[src/rtl/mem_access_unit_pkg.sv]
// mem_access_unit_pkg: MEM-stage state encoding and data-memory geometry, shared with hazard unit and memory model.
package mem_access_unit_pkg;
  typedef enum logic [1:0] {
    IDLE   = 2'd0,
    ACCESS = 2'd1,
    RESP   = 2'd2
  } state_t;
  localparam int DMEM_DEPTH = 128;
  localparam int DATA_W = 16;
  function automatic logic legal_req(input logic ld, input logic st, input logic [15:0] addr, input int depth);
    return (ld ^ st) && ({1'b0, addr} < 17'(depth));
  endfunction
endpackage

[src/rtl/mem_access_unit_if.sv]
// mem_access_unit_if: request, response and data-memory bus of the MEM-stage access unit.
interface mem_access_unit_if #(
  parameter int RD_W = 3
) ();
  logic            req_valid;
  logic            req_ready;
  logic            req_load;
  logic            req_store;
  logic [15:0]     req_addr;
  logic [15:0]     req_wdata;
  logic [RD_W-1:0] req_rd;
  logic            resp_valid;
  logic [15:0]     resp_data;
  logic [RD_W-1:0] resp_rd;
  logic            resp_fault;
  logic            stall;
  logic [15:0]     mem_addr;
  logic [15:0]     mem_wdata;
  logic            mem_write;
  logic            mem_load;
  logic [15:0]     mem_rdata;
  modport master (
    input  req_valid, req_load, req_store, req_addr, req_wdata, req_rd, mem_rdata,
    output req_ready, resp_valid, resp_data, resp_rd, resp_fault, stall,
           mem_addr, mem_wdata, mem_write, mem_load
  );
  modport slave (
    output req_valid, req_load, req_store, req_addr, req_wdata, req_rd, mem_rdata,
    input  req_ready, resp_valid, resp_data, resp_rd, resp_fault, stall,
           mem_addr, mem_wdata, mem_write, mem_load
  );
endinterface

[src/rtl/mem_access_unit.sv]
// mem_access_unit: MEM-stage initiator holding memory strobes for WAIT_CYCLES+1 cycles, then a one-cycle response.
module mem_access_unit
  import mem_access_unit_pkg::*;
#(
  parameter int DEPTH       = DMEM_DEPTH,
  parameter int WAIT_CYCLES = 0,
  parameter int RD_W        = 3
) (
  input logic clk,
  input logic rst_n,
  mem_access_unit_if.master bus
);
  localparam logic [3:0] WAIT_INIT = 4'(WAIT_CYCLES);
  state_t          state_q, state_d;
  logic            is_load_q, is_load_d;
  logic            fault_q, fault_d;
  logic [3:0]      cnt_q, cnt_d;
  logic [15:0]     addr_q, addr_d;
  logic [15:0]     wdata_q, wdata_d;
  logic [15:0]     data_q, data_d;
  logic [RD_W-1:0] rd_q, rd_d;
  logic            legal;
  logic            idle, in_access, in_resp;
  assign legal = legal_req(bus.req_load, bus.req_store, bus.req_addr, DEPTH);
  always_comb begin
    state_d   = state_q;
    is_load_d = is_load_q;
    fault_d   = fault_q;
    cnt_d     = cnt_q;
    addr_d    = addr_q;
    wdata_d   = wdata_q;
    data_d    = data_q;
    rd_d      = rd_q;
    unique case (state_q)
      IDLE: if (bus.req_valid) begin
        state_d   = legal ? ACCESS : RESP;
        is_load_d = bus.req_load;
        fault_d   = !legal;
        cnt_d     = WAIT_INIT;
        addr_d    = bus.req_addr;
        wdata_d   = bus.req_wdata;
        rd_d      = bus.req_rd;
        data_d    = '0;
      end
      ACCESS: if (cnt_q == 4'd0) begin
        state_d = RESP;
        data_d  = is_load_q ? bus.mem_rdata : '0;
      end else begin
        cnt_d = cnt_q - 4'd1;
      end
      RESP:    state_d = IDLE;
      default: state_d = IDLE;
    endcase
  end
  always_ff @(posedge clk or negedge rst_n) begin
    if (!rst_n) begin
      state_q   <= IDLE;
      is_load_q <= 1'b0;
      fault_q   <= 1'b0;
      cnt_q     <= '0;
      addr_q    <= '0;
      wdata_q   <= '0;
      data_q    <= '0;
      rd_q      <= '0;
    end else begin
      state_q   <= state_d;
      is_load_q <= is_load_d;
      fault_q   <= fault_d;
      cnt_q     <= cnt_d;
      addr_q    <= addr_d;
      wdata_q   <= wdata_d;
      data_q    <= data_d;
      rd_q      <= rd_d;
    end
  end
  assign idle      = state_q == IDLE;
  assign in_access = state_q == ACCESS;
  assign in_resp   = state_q == RESP;
  // Outputs decode straight from flops, so reset clears strobes and resp_valid asynchronously.
  assign bus.req_ready  = idle;
  assign bus.stall      = !idle || bus.req_valid;
  assign bus.mem_addr   = in_access ? addr_q : '0;
  assign bus.mem_wdata  = in_access ? wdata_q : '0;
  assign bus.mem_load   = in_access && is_load_q;
  assign bus.mem_write  = in_access && !is_load_q;
  assign bus.resp_valid = in_resp;
  assign bus.resp_data  = in_resp ? data_q : '0;
  assign bus.resp_rd    = in_resp ? rd_q : '0;
  assign bus.resp_fault = in_resp && fault_q;
endmodule

[src/flat_wrapper.sv]
// flat-port wrapper written by rule: the top's interface ports become plain ports
module mem_access_unit_flat import mem_access_unit_pkg::*;
#(
  parameter int DEPTH       = DMEM_DEPTH,
  parameter int WAIT_CYCLES = 0,
  parameter int RD_W        = 3
)
  (clk, rst_n, bus_req_valid, bus_req_load, bus_req_store, bus_req_addr, bus_req_wdata, bus_req_rd, bus_mem_rdata, bus_req_ready, bus_resp_valid, bus_resp_data, bus_resp_rd, bus_resp_fault, bus_stall, bus_mem_addr, bus_mem_wdata, bus_mem_write, bus_mem_load);
  mem_access_unit_if #(.RD_W(RD_W)) bus_i ();
  input logic clk;
  input logic rst_n;
  input wire logic [$bits(bus_i.req_valid)-1:0] bus_req_valid;
  input wire logic [$bits(bus_i.req_load)-1:0] bus_req_load;
  input wire logic [$bits(bus_i.req_store)-1:0] bus_req_store;
  input wire logic [$bits(bus_i.req_addr)-1:0] bus_req_addr;
  input wire logic [$bits(bus_i.req_wdata)-1:0] bus_req_wdata;
  input wire logic [$bits(bus_i.req_rd)-1:0] bus_req_rd;
  input wire logic [$bits(bus_i.mem_rdata)-1:0] bus_mem_rdata;
  output wire logic [$bits(bus_i.req_ready)-1:0] bus_req_ready;
  output wire logic [$bits(bus_i.resp_valid)-1:0] bus_resp_valid;
  output wire logic [$bits(bus_i.resp_data)-1:0] bus_resp_data;
  output wire logic [$bits(bus_i.resp_rd)-1:0] bus_resp_rd;
  output wire logic [$bits(bus_i.resp_fault)-1:0] bus_resp_fault;
  output wire logic [$bits(bus_i.stall)-1:0] bus_stall;
  output wire logic [$bits(bus_i.mem_addr)-1:0] bus_mem_addr;
  output wire logic [$bits(bus_i.mem_wdata)-1:0] bus_mem_wdata;
  output wire logic [$bits(bus_i.mem_write)-1:0] bus_mem_write;
  output wire logic [$bits(bus_i.mem_load)-1:0] bus_mem_load;
  assign bus_i.req_valid = bus_req_valid;
  assign bus_i.req_load = bus_req_load;
  assign bus_i.req_store = bus_req_store;
  assign bus_i.req_addr = bus_req_addr;
  assign bus_i.req_wdata = bus_req_wdata;
  assign bus_i.req_rd = bus_req_rd;
  assign bus_i.mem_rdata = bus_mem_rdata;
  assign bus_req_ready = bus_i.req_ready;
  assign bus_resp_valid = bus_i.resp_valid;
  assign bus_resp_data = bus_i.resp_data;
  assign bus_resp_rd = bus_i.resp_rd;
  assign bus_resp_fault = bus_i.resp_fault;
  assign bus_stall = bus_i.stall;
  assign bus_mem_addr = bus_i.mem_addr;
  assign bus_mem_wdata = bus_i.mem_wdata;
  assign bus_mem_write = bus_i.mem_write;
  assign bus_mem_load = bus_i.mem_load;
  mem_access_unit #(.DEPTH(DEPTH), .WAIT_CYCLES(WAIT_CYCLES), .RD_W(RD_W)) u_core (.clk(clk), .rst_n(rst_n), .bus(bus_i));
endmodule
[config.mk]
export PLATFORM = asap7
export DESIGN_NAME = mem_access_unit_flat
export DESIGN_NICKNAME = d
export VERILOG_FILES = /design/src/rtl/mem_access_unit_pkg.sv /design/src/rtl/mem_access_unit_if.sv /design/src/rtl/mem_access_unit.sv /design/src/flat_wrapper.sv
export SDC_FILE = /design/constraint.sdc
export NUM_CORES = 1
export LEC_CHECK = 0
export ABC_CLOCK_PERIOD_IN_PS = 430
export BUFFER_PORTS_ARGS = -buffer_cell BUFx2_ASAP7_75t_R
export CAP_MARGIN = 40
export CORE_AREA = 0.8 0.8 10.2 10.4
export CORNER = WC
export CTS_CLUSTER_SIZE = 20
export DETAILED_ROUTE_END_ITERATION = 6
export DIE_AREA = 0 0 11 11.2
export PLACE_DENSITY = 0.83
export SETUP_SLACK_MARGIN = 50.0
export SYNTH_ARGS = -nofsm -noshare
export SYNTH_HDL_FRONTEND = slang
export SYNTH_SLANG_ARGS = --single-unit
[constraint.sdc]
# times in ps, capacitances in fF
create_clock -name clk -period 430 [get_ports clk]
set_clock_uncertainty 10 [all_clocks]
set_input_delay 21.5 -clock clk [delete_from_list [all_inputs] [get_ports clk]]
set_output_delay 21.5 -clock clk [all_outputs]
set_load 1 [all_outputs]
# After elaboration in Yosys (flattened, before gate mapping)
# Index checks and enable logic that the tools add are counted.
word_totals:
  ff_bits: 59
  in_bits: 56
  output_inout_bits: 57
  word_cells: 46
classes:
  add_sub_neg: 1
  magnitude_cmp: 1
  n_eq_ne: 5
  n_mux: 15
  n_bitwise: 1
  n_reduce_logical: 15
op_table:
  columns: ["cell", "count"]
  rows:
  - ["$mux W16", 6]
  - ["$pmux W16 S2", 1]
  - ["$lt A16 B8 Y1 const B", 1]
  - ["$mux W4", 2]
  - ["$pmux W4 S2", 1]
  - ["$mux W2", 3]
  - ["$ne A2 B2 Y1 const B", 3]
  - ["$reduce_and A3 Y1", 2]
  - ["$logic_and A1 B1 Y1", 4]
  - ["$logic_not A4 Y1", 1]
  - ["$pmux W2 S2", 1]
  - ["$reduce_and A2 Y1", 2]
  - ["$sub A4 B1 Y4 const B", 1]
  - ["$logic_not A1 Y1", 3]
  - ["$mux W3", 1]
  - ["$eq A2 B1 Y1 const B", 1]
  - ["$eq A2 B2 Y1 const B", 1]
  - ["$logic_not A2 Y1", 1]
  - ["$reduce_bool A2 Y1", 1]
  - ["$logic_or A1 B1 Y1", 1]
  - ["$xor A1 B1 Y1", 1]

# Depth between registers and ports, before layout
# Gate-level depths: netlist of the first run.
depth:
  depth_word: 5
  mapped_depth: 6
  mapped_depth_nobuf: 4

# Worst setup path after synthesis of the first run
# No wires, ideal clock.
synth_path:
  path_kind: "register to register"
  from: "reg u_core.state_q[0]"
  to: "reg u_core.data_q[10]"
  setup_ps: 33.8
  t_arrival_ps: 320.3
  t_required_ps: 386.2
  slack_ps: 65.9
  path_stages_with_launch: 6
  n_path_buf: 1
  period_less_slack_ps: 364.1
  cell_sequence: "DFFASRHQNx1 > INVx2 > AND3x1 > BUFx3 > AND3x1 > AO21x2"
synth_between:
  elab_chain_cells: 3
  elab_cells_between_ends: 7
  cone_classes: "eq/ne (3); mux (1); reduce/logical (3)"
synth_lines:
  columns: ["element", "line_no", "rtl"]
  rows:
  - ["from (decl)", "mem_access_unit.sv:14", "state_t state_q, state_d;"]
  - ["from (signal assigned)", "mem_access_unit.sv:66", "state_q <= state_d;"]
  - ["$eq A2 B1 Y1 / $logic_not A2 Y1 (equally long branches)", "mem_access_unit.sv:34", "unique case (state_q)"]
  - ["$ne A2 B2 Y1 (no line) / $reduce_bool A2 Y1 (equally long branches)", null, null]
  - ["$reduce_and A3 Y1 (no line)", null, null]
  - ["to (signal assigned)", "mem_access_unit.sv:72", "data_q <= data_d;"]
  - ["to (decl)", "mem_access_unit.sv:20", "logic [15:0] data_q, data_d;"]
# Several ways; a longest one is shown, not always the timed one.
# A chain may end at the register's enable or synchronous reset.

# Worst setup path after layout of the first run
layout_path:
  from: "reg u_core.state_q[1]"
  to: "reg u_core.cnt_q[2]"
layout_between:
  elab_chain_cells: 3
  elab_cells_between_ends: 7
  cone_classes: "eq/ne (3); mux (1); reduce/logical (3)"
layout_lines:
  columns: ["element", "line_no", "rtl"]
  rows:
  - ["$eq A2 B1 Y1 / $logic_not A2 Y1 (equally long branches)", "mem_access_unit.sv:34", null]
  - ["$ne A2 B2 Y1 (no line) / $reduce_bool A2 Y1 (equally long branches)", null, null]
  - ["$reduce_and A3 Y1 (no line)", null, null]
  - ["to (signal assigned)", "mem_access_unit.sv:69", "cnt_q <= cnt_d;"]
  - ["to (decl)", "mem_access_unit.sv:17", "logic [3:0] cnt_q, cnt_d;"]
# Several ways; a longest one is shown, not always the timed one.

==> results.sh, run 1 <==
export IMPL_routed_wl_um=1450
export IMPL_yosys_warnings=1
export IMPL_peakVddDrop_mv=1.54
export IMPL_status="finished clean"
export IMPL_root_buffer="BUFx2"
export IMPL_relSlewSlack_pct=55.3
export IMPL_drc=0
export IMPL_cp_max_fo=8
export IMPL_clockBufferDepth=2
export IMPL_syn_area_um2=42.5
export IMPL_slew_violations=0
export IMPL_num_vias=4511
export IMPL_wl_per_cell_um=2.03
export IMPL_cap_violations=0
export IMPL_rsz0062_at_grt="true"
export IMPL_synth_cell_types=25
export IMPL_cts_sinks=59
export IMPL_critPathTopFamily="buffers and inverters"
export IMPL_synth_top_area_share_pct=52.6
export IMPL_yosys_register_bits=59
export IMPL_finalPower_mw=0.285
export IMPL_final_util_pct=82.7
export IMPL_insertion_delay_ps=95
export IMPL_drive_above_1_share_pct=54.4
export IMPL_power_share_combinational_pct=26.1
export IMPL_clkTransAtPathRegs_ps=49
export IMPL_fmax_mhz=2340
export IMPL_layout_common_cells="BUFx2, NOR2x1, DFFASRHQNx1, TIEHIx1, BUFx3"
export IMPL_finalSetupTns_ps=0
export IMPL_placedInstanceArea_um2=54.4
export IMPL_initial_core_util_pct=48.2
export IMPL_p_leak_nw=932
export IMPL_die_y_um=11.2
export IMPL_place_inst=523
export IMPL_crit_buf_inv=3
export IMPL_cp_end_kind="register"
export IMPL_crit_path_frequent_cell="BUFx2"
export IMPL_layout_commonest_cell="BUFx2"
export IMPL_place_ws_ps=49.5
export IMPL_critPathKind="reg -> reg"
export IMPL_power_share_clock_pct=33.9
export IMPL_htree_levels=3
export IMPL_switching_share_pct=30.9
export IMPL_crit_chain="BUFx2 > BUFx2 > AND3x4 > BUFx16f > AO21x1 > OA21x2 > OAI21x1"
export IMPL_final_cells=715
export IMPL_hpwlAfterDp_um=645
export IMPL_drt_iter0_drc=144
export IMPL_slowest_stage="DFFASRHQNx1"
export IMPL_fin_crit_ps=427
export IMPL_cpPeakStageDelay_ps=110
export IMPL_overflow=0
export IMPL_dieArea_um2=123
export IMPL_fin_area_um2=73.0
export IMPL_required_ps=477
export IMPL_whs_ps=7.44
export IMPL_antenna_cells=0
export IMPL_seq_area_frac_synth_pct=52.6
export IMPL_core_area_um2=88.3
export IMPL_arrival_ps=474
export IMPL_grt_pass1_wl_um=1790
export IMPL_grt_usage_pct=11.3
export IMPL_p_int_mw=0.196
export IMPL_postRouteAntennaNets=0
export IMPL_finalHoldViolations=0
export IMPL_grt_pass1_vias=4036
export IMPL_port_buffer_count=112
export IMPL_synth_top_area_cell="DFFASRHQNx1"
export IMPL_r2r_setup_slack_ps=3
export IMPL_vias_per_cell=6.31
export IMPL_post_route_period_util_pct=99.3
export IMPL_cts_made_buffers=9
export IMPL_area_growth_syn_to_layout_pct=71.8
export IMPL_hold_class="in -> async"
export IMPL_power_density_nw_per_um2=3910
export IMPL_worst_pin_slew_ps=143
export IMPL_syn_avg_cell_area_um2=0.145
export IMPL_grt_max_degree=60
export IMPL_ios=113
export IMPL_p_sw_mw=0.0882
export IMPL_cp_start_kind="register"
export IMPL_drtPass1Iterations=4
export IMPL_nFillCells=291
export IMPL_die_w_um=11
export IMPL_synth_area_leaders="DFFASRHQNx1, NOR2x1, AO21x1"
export IMPL_gp_congestion=0.543
export IMPL_syn_inst=293
export IMPL_nets=697
export IMPL_setup_viol=0
export IMPL_tritoncts="done"
export IMPL_finalWorstSetupSlack_ps=2.98
export IMPL_rows=35
export IMPL_pwr_share_seq_pct=40.0
==> path summary, 6_finish.rpt <==
kind | end | start | depth (start not counted)
worst max-delay path | u_core.cnt_q[2] | u_core.state_q[1] | 7
worst min-delay path | u_core.data_q[4] | rst_n | 5
worst max register to register | u_core.cnt_q[2] | u_core.state_q[1] | 7
worst min register to register | u_core.cnt_q[1] | u_core.cnt_q[1] | 1
max in group asynchronous | u_core.cnt_q[0] | rst_n | 5
min in group clk | u_core.data_q[5] | bus_mem_rdata[5] | 5
==> synthesized netlist by cell type (all sizes together) <==
master,instances
AO31,1
DFFASRHQN,59
INV,23
BUF,20
NAND2,6
OR5,2
AOI21,1
OAI22,1
AND2,3
TIEHI,1
OA21,3
OR3,3
OR4,1
AND4,1
AO21,55
AND3,36
XNOR2,1
NOR2,74
OA211,1
OAI21,1
==> layout make-up <==
class	count	area, um2	area share [%]
Inverter	23	1.09	1.50
Tie cell	59	2.58	3.53
Tap cell	70	2.04	2.79
Clock buffer	15	1.66	2.28
Timing Repair Buffer	297	24.6	33.7
Multi-Input combinational cell	192	18.7	25.6
Sequential cell	59	22.4	30.6
==> power groups by stage <==
stage | logic [mW] | clock network (mW) | registers (mW)
after global placement | 0.0403 | 0 | 0.115
after floorplan | 0.0297 | 0 | 0.114
after global routing | 0.0773 | 0.100 | 0.115
after detailed placement | 0.0407 | 0 | 0.115
after CTS | 0.0613 | 0.0937 | 0.113
final | 0.0745 | 0.0966 | 0.114
==> metal layers <==
| metal | GRT usage [%] | wire length, um | up-vias |
|---|---|---|---|
| M7 | 0 | 0 | - |
| M6 | 0 | 0 | 0 |
| M5 | 5.40 | 89 | 0 |
| M4 | 3.06 | 163 | 102 |
| M3 | 25.4 | 789 | 457 |
| M2 | 21.2 | 406 | 2357 |
| M1 | - | - | 1595 |
==> logic make-up after synthesis <==
group	share of synthesized area, %
AND/OR/NAND/NOR	26.2
AO/OA/AOI/OAI	14.1
flip-flops	52.6
buffers and inverters	6.68
XOR/XNOR	0.377
other	0.103
==> sequential cells by signal, indices dropped and copies added, names as in the netlist <==
| signal | cells |
|---|---|
| u_core.addr_q | 16 |
| u_core.cnt_q | 4 |
| u_core.data_q | 16 |
| u_core.fault_q | 1 |
| u_core.is_load_q | 1 |
| u_core.rd_q | 3 |
| u_core.state_q | 2 |
| u_core.wdata_q | 16 |
==> worst min-delay path, stage by stage <==
cell and delay [ps]:
BUFx2 19, BUFx2 23, BUFx2 23, BUFx3 22, BUFx8 57
==> what timing repair did <==
action | in CTS | in global routing
hold buffers | 113 | 32
hold endpoints to repair | 114 | 84
setup endpoints to repair | 68 | 81
resized for setup | 42 | 63
pin swaps | 2 | 3
setup buffers | 14 | 8
cloned | 2 | 8
Power figures use the tool's default switching activity.
==> run 2, diff against run 1 <==
--- a/config.mk
+++ b/config.mk
@@ -5,15 +5,16 @@
 export SDC_FILE = /design/constraint.sdc
 export NUM_CORES = 1
 export LEC_CHECK = 0
+export ABC_AREA = 1
 export ABC_CLOCK_PERIOD_IN_PS = 430
 export BUFFER_PORTS_ARGS = -buffer_cell BUFx2_ASAP7_75t_R
 export CAP_MARGIN = 40
-export CORE_AREA = 0.8 0.8 10.2 10.4
+export CORE_AREA = 0.8 0.8 10.8 11
 export CORNER = WC
 export CTS_CLUSTER_SIZE = 20
 export DETAILED_ROUTE_END_ITERATION = 6
-export DIE_AREA = 0 0 11 11.2
-export PLACE_DENSITY = 0.83
+export DIE_AREA = 0 0 11.6 11.8
+export PLACE_DENSITY = 0.82
 export SETUP_SLACK_MARGIN = 50.0
 export SYNTH_ARGS = -nofsm -noshare
 export SYNTH_HDL_FRONTEND = slang
==> run 2 against run 1 <==
  * First-iteration DRC count decreased by 15%
  * Critical path depth shrank 1
  * Sequential power is essentially flat
  * Routed wire length fell by 11%
  * Die area is 11% higher
  * Fmax increased by 4.7%
==> results.sh, run 2 <==
export IMPL_status="finished clean"
export IMPL_vias_per_cell=5.87
export IMPL_dieArea_um2=137
export IMPL_power_share_combinational_pct=26.7
export IMPL_nets=750
export IMPL_fin_crit_ps=408
export IMPL_postRouteAntennaNets=0
export IMPL_layout_commonest_cell="BUFx2"
export IMPL_cp_start_kind="register"
export IMPL_rows=37
export IMPL_die_y_um=11.8
export IMPL_synth_area_leaders="DFFASRHQNx1, NOR2x1, AND3x1"
export IMPL_core_area_um2=99.8
export IMPL_htree_levels=3
export IMPL_synth_top_area_cell="DFFASRHQNx1"
export IMPL_cp_max_fo=14
export IMPL_slowest_stage="DFFASRHQNx1"
export IMPL_layout_common_cells="BUFx2, NOR2x1, DFFASRHQNx1, TIEHIx1"
export IMPL_clkTransAtPathRegs_ps=47
export IMPL_pwr_share_seq_pct=41.4
export IMPL_drtPass1Iterations=4
export IMPL_synthTopCellsByCount="NOR2x1, DFFASRHQNx1, AND3x1"
export IMPL_crit_chain="BUFx3 > NOR2x2 > INVx4 > BUFx12f > NOR2x1 > BUFx2"
export IMPL_r2r_setup_slack_ps=34
export IMPL_drive_above_1_share_pct=50.4
export IMPL_drt_iter0_drc=122
export IMPL_routed_wl_um=1290
export IMPL_top_regs="u_core.addr_q: 16 flops, u_core.data_q: 16 flops, u_core.wdata_q: 16 flops"
export IMPL_root_buffer="BUFx2"
export IMPL_fmax_mhz=2450
export IMPL_ys_dominant_reg_cell="DFFASRHQNx1"
export IMPL_p_sw_mw=0.0900
export IMPL_required_ps=399
export IMPL_syn_avg_cell_area_um2=0.140
export IMPL_switching_share_pct=33.2
export IMPL_synth_cell_types=20
export IMPL_hpwlAfterDp_um=736
export IMPL_port_buffer_count=112
export IMPL_worst_pin_slew_ps=109
export IMPL_yosys_register_bits=59
export IMPL_arrival_ps=376
export IMPL_slew_violations=0
export IMPL_finalSetupTns_ps=0
export IMPL_r2r_end="u_core.data_q[9]"
export IMPL_synthArstFlopShare_pct=100
export IMPL_peakVddDrop_mv=1.63
export IMPL_seq_area_frac_synth_pct=46.0
export IMPL_grt_usage_pct=11.1
export IMPL_rsz0062_at_grt="true"
export IMPL_clockBufferDepth=2
export IMPL_setup_viol=0
export IMPL_grt_pass1_vias=4323
export IMPL_m2_length_um=390
export IMPL_wl_m4_um=134
export IMPL_ios=113
export IMPL_relSlewSlack_pct=66.0
export IMPL_power_density_nw_per_um2=3500
export IMPL_synth_top_area_share_pct=46.0
export IMPL_cp_end_kind="primary output"
export IMPL_worstSetupEndpoint="bus_mem_wdata[12]"
export IMPL_num_vias=4536
export IMPL_syn_inst=347
export IMPL_insertion_delay_ps=93
export IMPL_area_growth_syn_to_layout_pct=59.5
export IMPL_r2r_cells=7
export IMPL_wl_per_cell_um=1.67
export IMPL_cpPeakStageDelay_ps=103
export IMPL_power_share_clock_pct=31.8
export IMPL_final_util_pct=77.7
export IMPL_critPathKind="reg -> out"
export IMPL_synth_most_common_cell="NOR2x1"
export IMPL_syn_area_um2=48.6
export IMPL_grt_pass1_wl_um=1950
export IMPL_yosys_warnings=1
export IMPL_antenna_cells=0
export IMPL_die_w_um=11.6
export IMPL_finalHoldViolations=0
export IMPL_cts_made_buffers=9
export IMPL_dr_wl_m3_um=690
export IMPL_routed_top_layer="M5"
export IMPL_startpoint="u_core.state_q[0]"
export IMPL_tritoncts="done"
export IMPL_post_route_period_util_pct=94.9
export IMPL_initial_core_util_pct=48.7
export IMPL_overflow=0
export IMPL_timing_rr_start="u_core.state_q[0]"
export IMPL_p_int_mw=0.180
export IMPL_drc=0
export IMPL_gp_congestion=0.558
export IMPL_grt_max_degree=39
export IMPL_cap_violations=0
export IMPL_cts_sinks=59
export IMPL_p_leak_nw=932
export IMPL_hold_class="in -> async"
==> run 2: worst max-delay path, delay by kind of cell, from the launching register on <==
kind                   cells  cell delay, ps
flip-flops                 1             103
AND/OR/NAND/NOR            2              44
buffers and inverters      4             130
==> run 2: how the worst min path moves through the flow <==
stage,start,to,slack [ps]
3_3_place_gp,bus_req_wdata[4],u_core.wdata_q[4],48
4_1_cts,bus_req_wdata[2],u_core.wdata_q[2],-8
3_5_place_dp,bus_req_wdata[7],u_core.wdata_q[7],48
5_1_grt,bus_mem_rdata[15],u_core.data_q[15],2
6_report,rst_n,u_core.data_q[11],9
2_1_floorplan,rst_n,u_core.addr_q[0],-17
==> run 2: cell type report <==
| type | count | area (um2) |
|---|---|---|
| repair buffers | 301 | 24.3 |
| multi-input cells | 230 | 23.0 |
| flip-flops and latches | 59 | 22.4 |
| fillers | 416 | 22.2 |
| tie cells | 59 | 2.58 |
| well taps | 74 | 2.16 |
| inverters | 34 | 1.66 |
| clock buffers | 13 | 1.25 |
| clock inverters | 3 | 0.248 |
==> run 2: metrics by stage <==
step / instances / worst slack [ps] / hold slack (ps) / total power, mW / instance area [um2]
floorplan: 405 / 14.4 / -16.7 / 0.147 / 51.2
global placement: 585 / 41.7 / 47.8 / 0.161 / 61.2
detailed placement: 585 / 33.0 / 48.2 / 0.162 / 61.2
CTS: 742 / 26.3 / -7.99 / 0.262 / 74.1
global route: 773 / 1.24 / 1.88 / 0.280 / 77.6
finish: 773 / 22.0 / 9.23 / 0.271 / 77.6
==> run 2: repair_timing <==
| action | in CTS | in global routing |
|---|---|---|
| setup buffers | 14 | 5 |
| gates cloned | 3 | 5 |
| pin swaps | 1 | 5 |
| setup endpoints to repair | 99 | 112 |
| hold endpoints to repair | 93 | 21 |
| hold buffers | 124 | 21 |
==> run 2: kinds of logic after synthesis <==
kind of cell           count (synthesis)  share of synthesized area [%]
AOI/OAI and AO/OA                     65                           13.3
buffers and inverters                 57                           7.34
DFF                                   59                           46.0
other                                  1                         0.0899
and+or+nand+nor                      165                           33.3
==> run 2: routing by layer <==
| layer | up-vias | track usage (%) |
|---|---|---|
| M1 | 1730 | - |
| M2 | 2348 | 22.4 |
| M3 | 359 | 24.4 |
| M4 | 99 | 2.76 |
| M5 | 0 | 4.82 |
| M6 | 0 | 0 |
| M7 | - | 0 |
==> run 2: power groups by stage <==
stage               clock network (mW)  logic (mW)  registers [mW]
detailed placement                   0      0.0466           0.115
floorplan                            0      0.0328           0.114
global placement                     0      0.0459           0.115
finish                          0.0864      0.0725           0.112
CTS                             0.0860      0.0641           0.112
global route                    0.0910      0.0756           0.113
==> run 3, diff against run 2 <==
--- a/config.mk
+++ b/config.mk
@@ -6,7 +6,7 @@
 export NUM_CORES = 1
 export LEC_CHECK = 0
 export ABC_AREA = 1
-export ABC_CLOCK_PERIOD_IN_PS = 430
+export ABC_CLOCK_PERIOD_IN_PS = 380
 export BUFFER_PORTS_ARGS = -buffer_cell BUFx2_ASAP7_75t_R
 export CAP_MARGIN = 40
 export CORE_AREA = 0.8 0.8 10.8 11
==> constraint.sdc (replaced) <==
# times in ps, capacitances in fF
create_clock -name clk -period 380 [get_ports clk]
set_clock_uncertainty 10 [all_clocks]
set_input_delay 19 -clock clk [delete_from_list [all_inputs] [get_ports clk]]
set_output_delay 19 -clock clk [all_outputs]
set_load 1 [all_outputs]
==> run 3 against run 2 <==
  * The run now ends with setup timing unresolved
  * First-iteration DRC count shrank 7.4%
  * Routed wire length rose by 8.0%
  * Sequential share of layout area decreased by 0.52 points
  * Die area stayed put
  * Cell area is 1.8% higher
  * Via count grew 1.3%
  * Count of clock-buffer cells in the layout is the same
  * Largest power group unchanged
==> results.sh, run 3 (synthesis results as in run 2) <==
export IMPL_cp_start_kind="register"
export IMPL_final_cells=771
export IMPL_top_regs="u_core.addr_q: 16 flops, u_core.data_q: 16 flops, u_core.wdata_q: 16 flops"
export IMPL_pwr_share_seq_pct=42.3
export IMPL_hpwlAfterDp_um=739
export IMPL_grt_pass1_wl_um=2010
export IMPL_cap_violations=0
export IMPL_initial_core_util_pct=48.7
export IMPL_routed_wl_um=1400
export IMPL_p_int_mw=0.204
export IMPL_crit_path_frequent_cell="NOR2x2"
export IMPL_hold_class="in -> reg"
export IMPL_num_vias=4595
export IMPL_drive_above_1_share_pct=51.6
export IMPL_required_ps=351
export IMPL_cts_sinks=59
export IMPL_finalHoldViolations=0
export IMPL_grt_usage_pct=11.5
export IMPL_power_share_combinational_pct=26.8
export IMPL_grt_busiest_layer="M3"
export IMPL_critPathKind="reg -> out"
export IMPL_rsz0062_at_grt="true"
export IMPL_root_buffer="BUFx2"
export IMPL_nFillCells=379
export IMPL_drc=0
export IMPL_m2_length_um=388
export IMPL_gp_congestion=0.532
export IMPL_tritoncts="done"
export IMPL_port_buffer_count=112
export IMPL_post_route_period_util_pct=107
export IMPL_place_inst=590
export IMPL_layout_commonest_cell="BUFx2"
export IMPL_dieArea_um2=137
export IMPL_grt_pass1_vias=4346
export IMPL_worst_pin_slew_ps=134
export IMPL_min_from="bus_mem_rdata[1]"
export IMPL_wl_per_cell_um=1.81
export IMPL_grt_use_m3_pct=26.3
export IMPL_crit_chain="INVx2 > NOR2x2 > INVx5 > BUFx12f > NOR2x2 > BUFx3"
export IMPL_drtPass1Iterations=4
export IMPL_postRouteAntennaNets=0
export IMPL_cp_max_fo=8
export IMPL_wl_m4_um=160
export IMPL_fmax_mhz=2470
export IMPL_area_growth_syn_to_layout_pct=62.4
export IMPL_slowest_stage="DFFASRHQNx1"
export IMPL_drt_iter0_drc=113
export IMPL_startpoint="u_core.state_q[1]"
export IMPL_clockBufferDepth=2
export IMPL_setup_viol=104
export IMPL_overflow=0
export IMPL_final_util_pct=79.2
export IMPL_finalWorstSetupSlack_ps=-24.7
export IMPL_power_share_clock_pct=31.0
export IMPL_p_sw_mw=0.101
export IMPL_die_w_um=11.6
export IMPL_switching_share_pct=33.0
export IMPL_p_leak_nw=999
export IMPL_grt_max_degree=60
export IMPL_place_ws_ps=-10.7
export IMPL_slew_violations=0
export IMPL_htree_levels=3
export IMPL_antenna_cells=0
export IMPL_insertion_delay_ps=92
export IMPL_cp_end_kind="primary output"
export IMPL_power_density_nw_per_um2=3870
export IMPL_core_area_um2=99.8
export IMPL_nets=750
export IMPL_vias_per_cell=5.96
export IMPL_clkTransAtPathRegs_ps=48
export IMPL_failed_checks="setup timing"
export IMPL_fin_crit_ps=405
export IMPL_cpPeakStageDelay_ps=109
export IMPL_arrival_ps=376
export IMPL_status="finished with violations"
export IMPL_ios=113
export IMPL_dr_wl_m3_um=761
export IMPL_gr_usage_m2_pct=22.2
export IMPL_peakVddDrop_mv=1.89
export IMPL_rows=37
export IMPL_grt_m4_usage_pct=2.47
export IMPL_relSlewSlack_pct=58.1
export IMPL_timing_rr_start="u_core.state_q[1]"
export IMPL_layout_common_cells="BUFx2, NOR2x1, DFFASRHQNx1, TIEHIx1, BUFx3"
export IMPL_die_y_um=11.8
export IMPL_cts_made_buffers=9
-- run 3: changes by cell type in the layout (fill, tap and decap cells not counted), moves of 14 or more --
| cell | before | now |
|---|---|---|
| BUFx2 | 279 | 244 |
| BUFx3 | 8 | 44 |
| NOR2x1 | 74 | 60 |
| NOR2x2 | 3 | 17 |
-- run 3: power groups by stage --
stage / Clock (mW) / Sequential, mW / Combinational (mW)
floorplan: 0 / 0.129 / 0.0370
global placement: 0 / 0.130 / 0.0526
detailed placement: 0 / 0.130 / 0.0531
CTS: 0.0933 / 0.128 / 0.0741
global route: 0.0990 / 0.130 / 0.0853
finish: 0.0946 / 0.129 / 0.0819
-- run 3: path summary, 6_finish.rpt --
kind	to	slack (ps)	cells past startpoint
hold reg to reg	u_core.cnt_q[3]	78	1
max in group asynchronous	u_core.rd_q[0]	290	5
hold / removal	u_core.data_q[1]	7	6
setup / recovery	bus_mem_wdata[15]	-25	6
min in group asynchronous	u_core.data_q[9]	8	5
setup reg to reg	u_core.cnt_q[0]	-20	8
-- run 3: final cells by class --
class                   count  area (um2)  area share, %
repair buffers            301        25.2           31.9
multi-input cells         230        23.6           29.9
flip-flops and latches     59        22.4           28.3
tie cells                  59        2.58           3.27
well taps                  74        2.16           2.73
inverters                  34        1.66           2.10
clock buffers              13        1.28           1.62
clock inverters             1      0.0875          0.111
-- run 3: repair_timing --
| action | in CTS | in global routing |
|---|---|---|
| hold endpoints to repair | 114 | 22 |
| hold buffers | 124 | 22 |
| setup buffers | 9 | 5 |
| endpoints found under the setup margin | 114 | 115 |
| pin swaps | 1 | 1 |
| cloned | 5 | 2 |
-- run 3: critical path: cells and delay by family, from the launching register on --
kind          cells  cell delay (ps)
flops             1              109
buf+inv           4              125
simple gates      2               44
-- run 3: metrics by stage --
| stage | hold WS (ps) | instance area [um2] | power [mW] | TNS (ps) |
|---|---|---|---|---|
| after detailed placement | 45.6 | 61.6 | 0.183 | -95.7 |
| after global routing | 3.33 | 79.0 | 0.314 | -2852 |
| after CTS | -6.44 | 76.0 | 0.296 | -847 |
| final | 6.60 | 79.0 | 0.306 | -1300 |
| after floorplan | -19.2 | 51.3 | 0.166 | -284 |
| after global placement | 45.4 | 61.6 | 0.182 | 0 |
-- run 3: per-layer routing --
| layer | part of all wire, % | vias to the layer above |
|---|---|---|
| M3 | 54 | 412 |
| M1 | - | 1728 |
| M5 | 6.1 | 0 |
| M7 | 0 | - |
| M2 | 28 | 2353 |
| M6 | 0 | 0 |
| M4 | 11 | 102 |
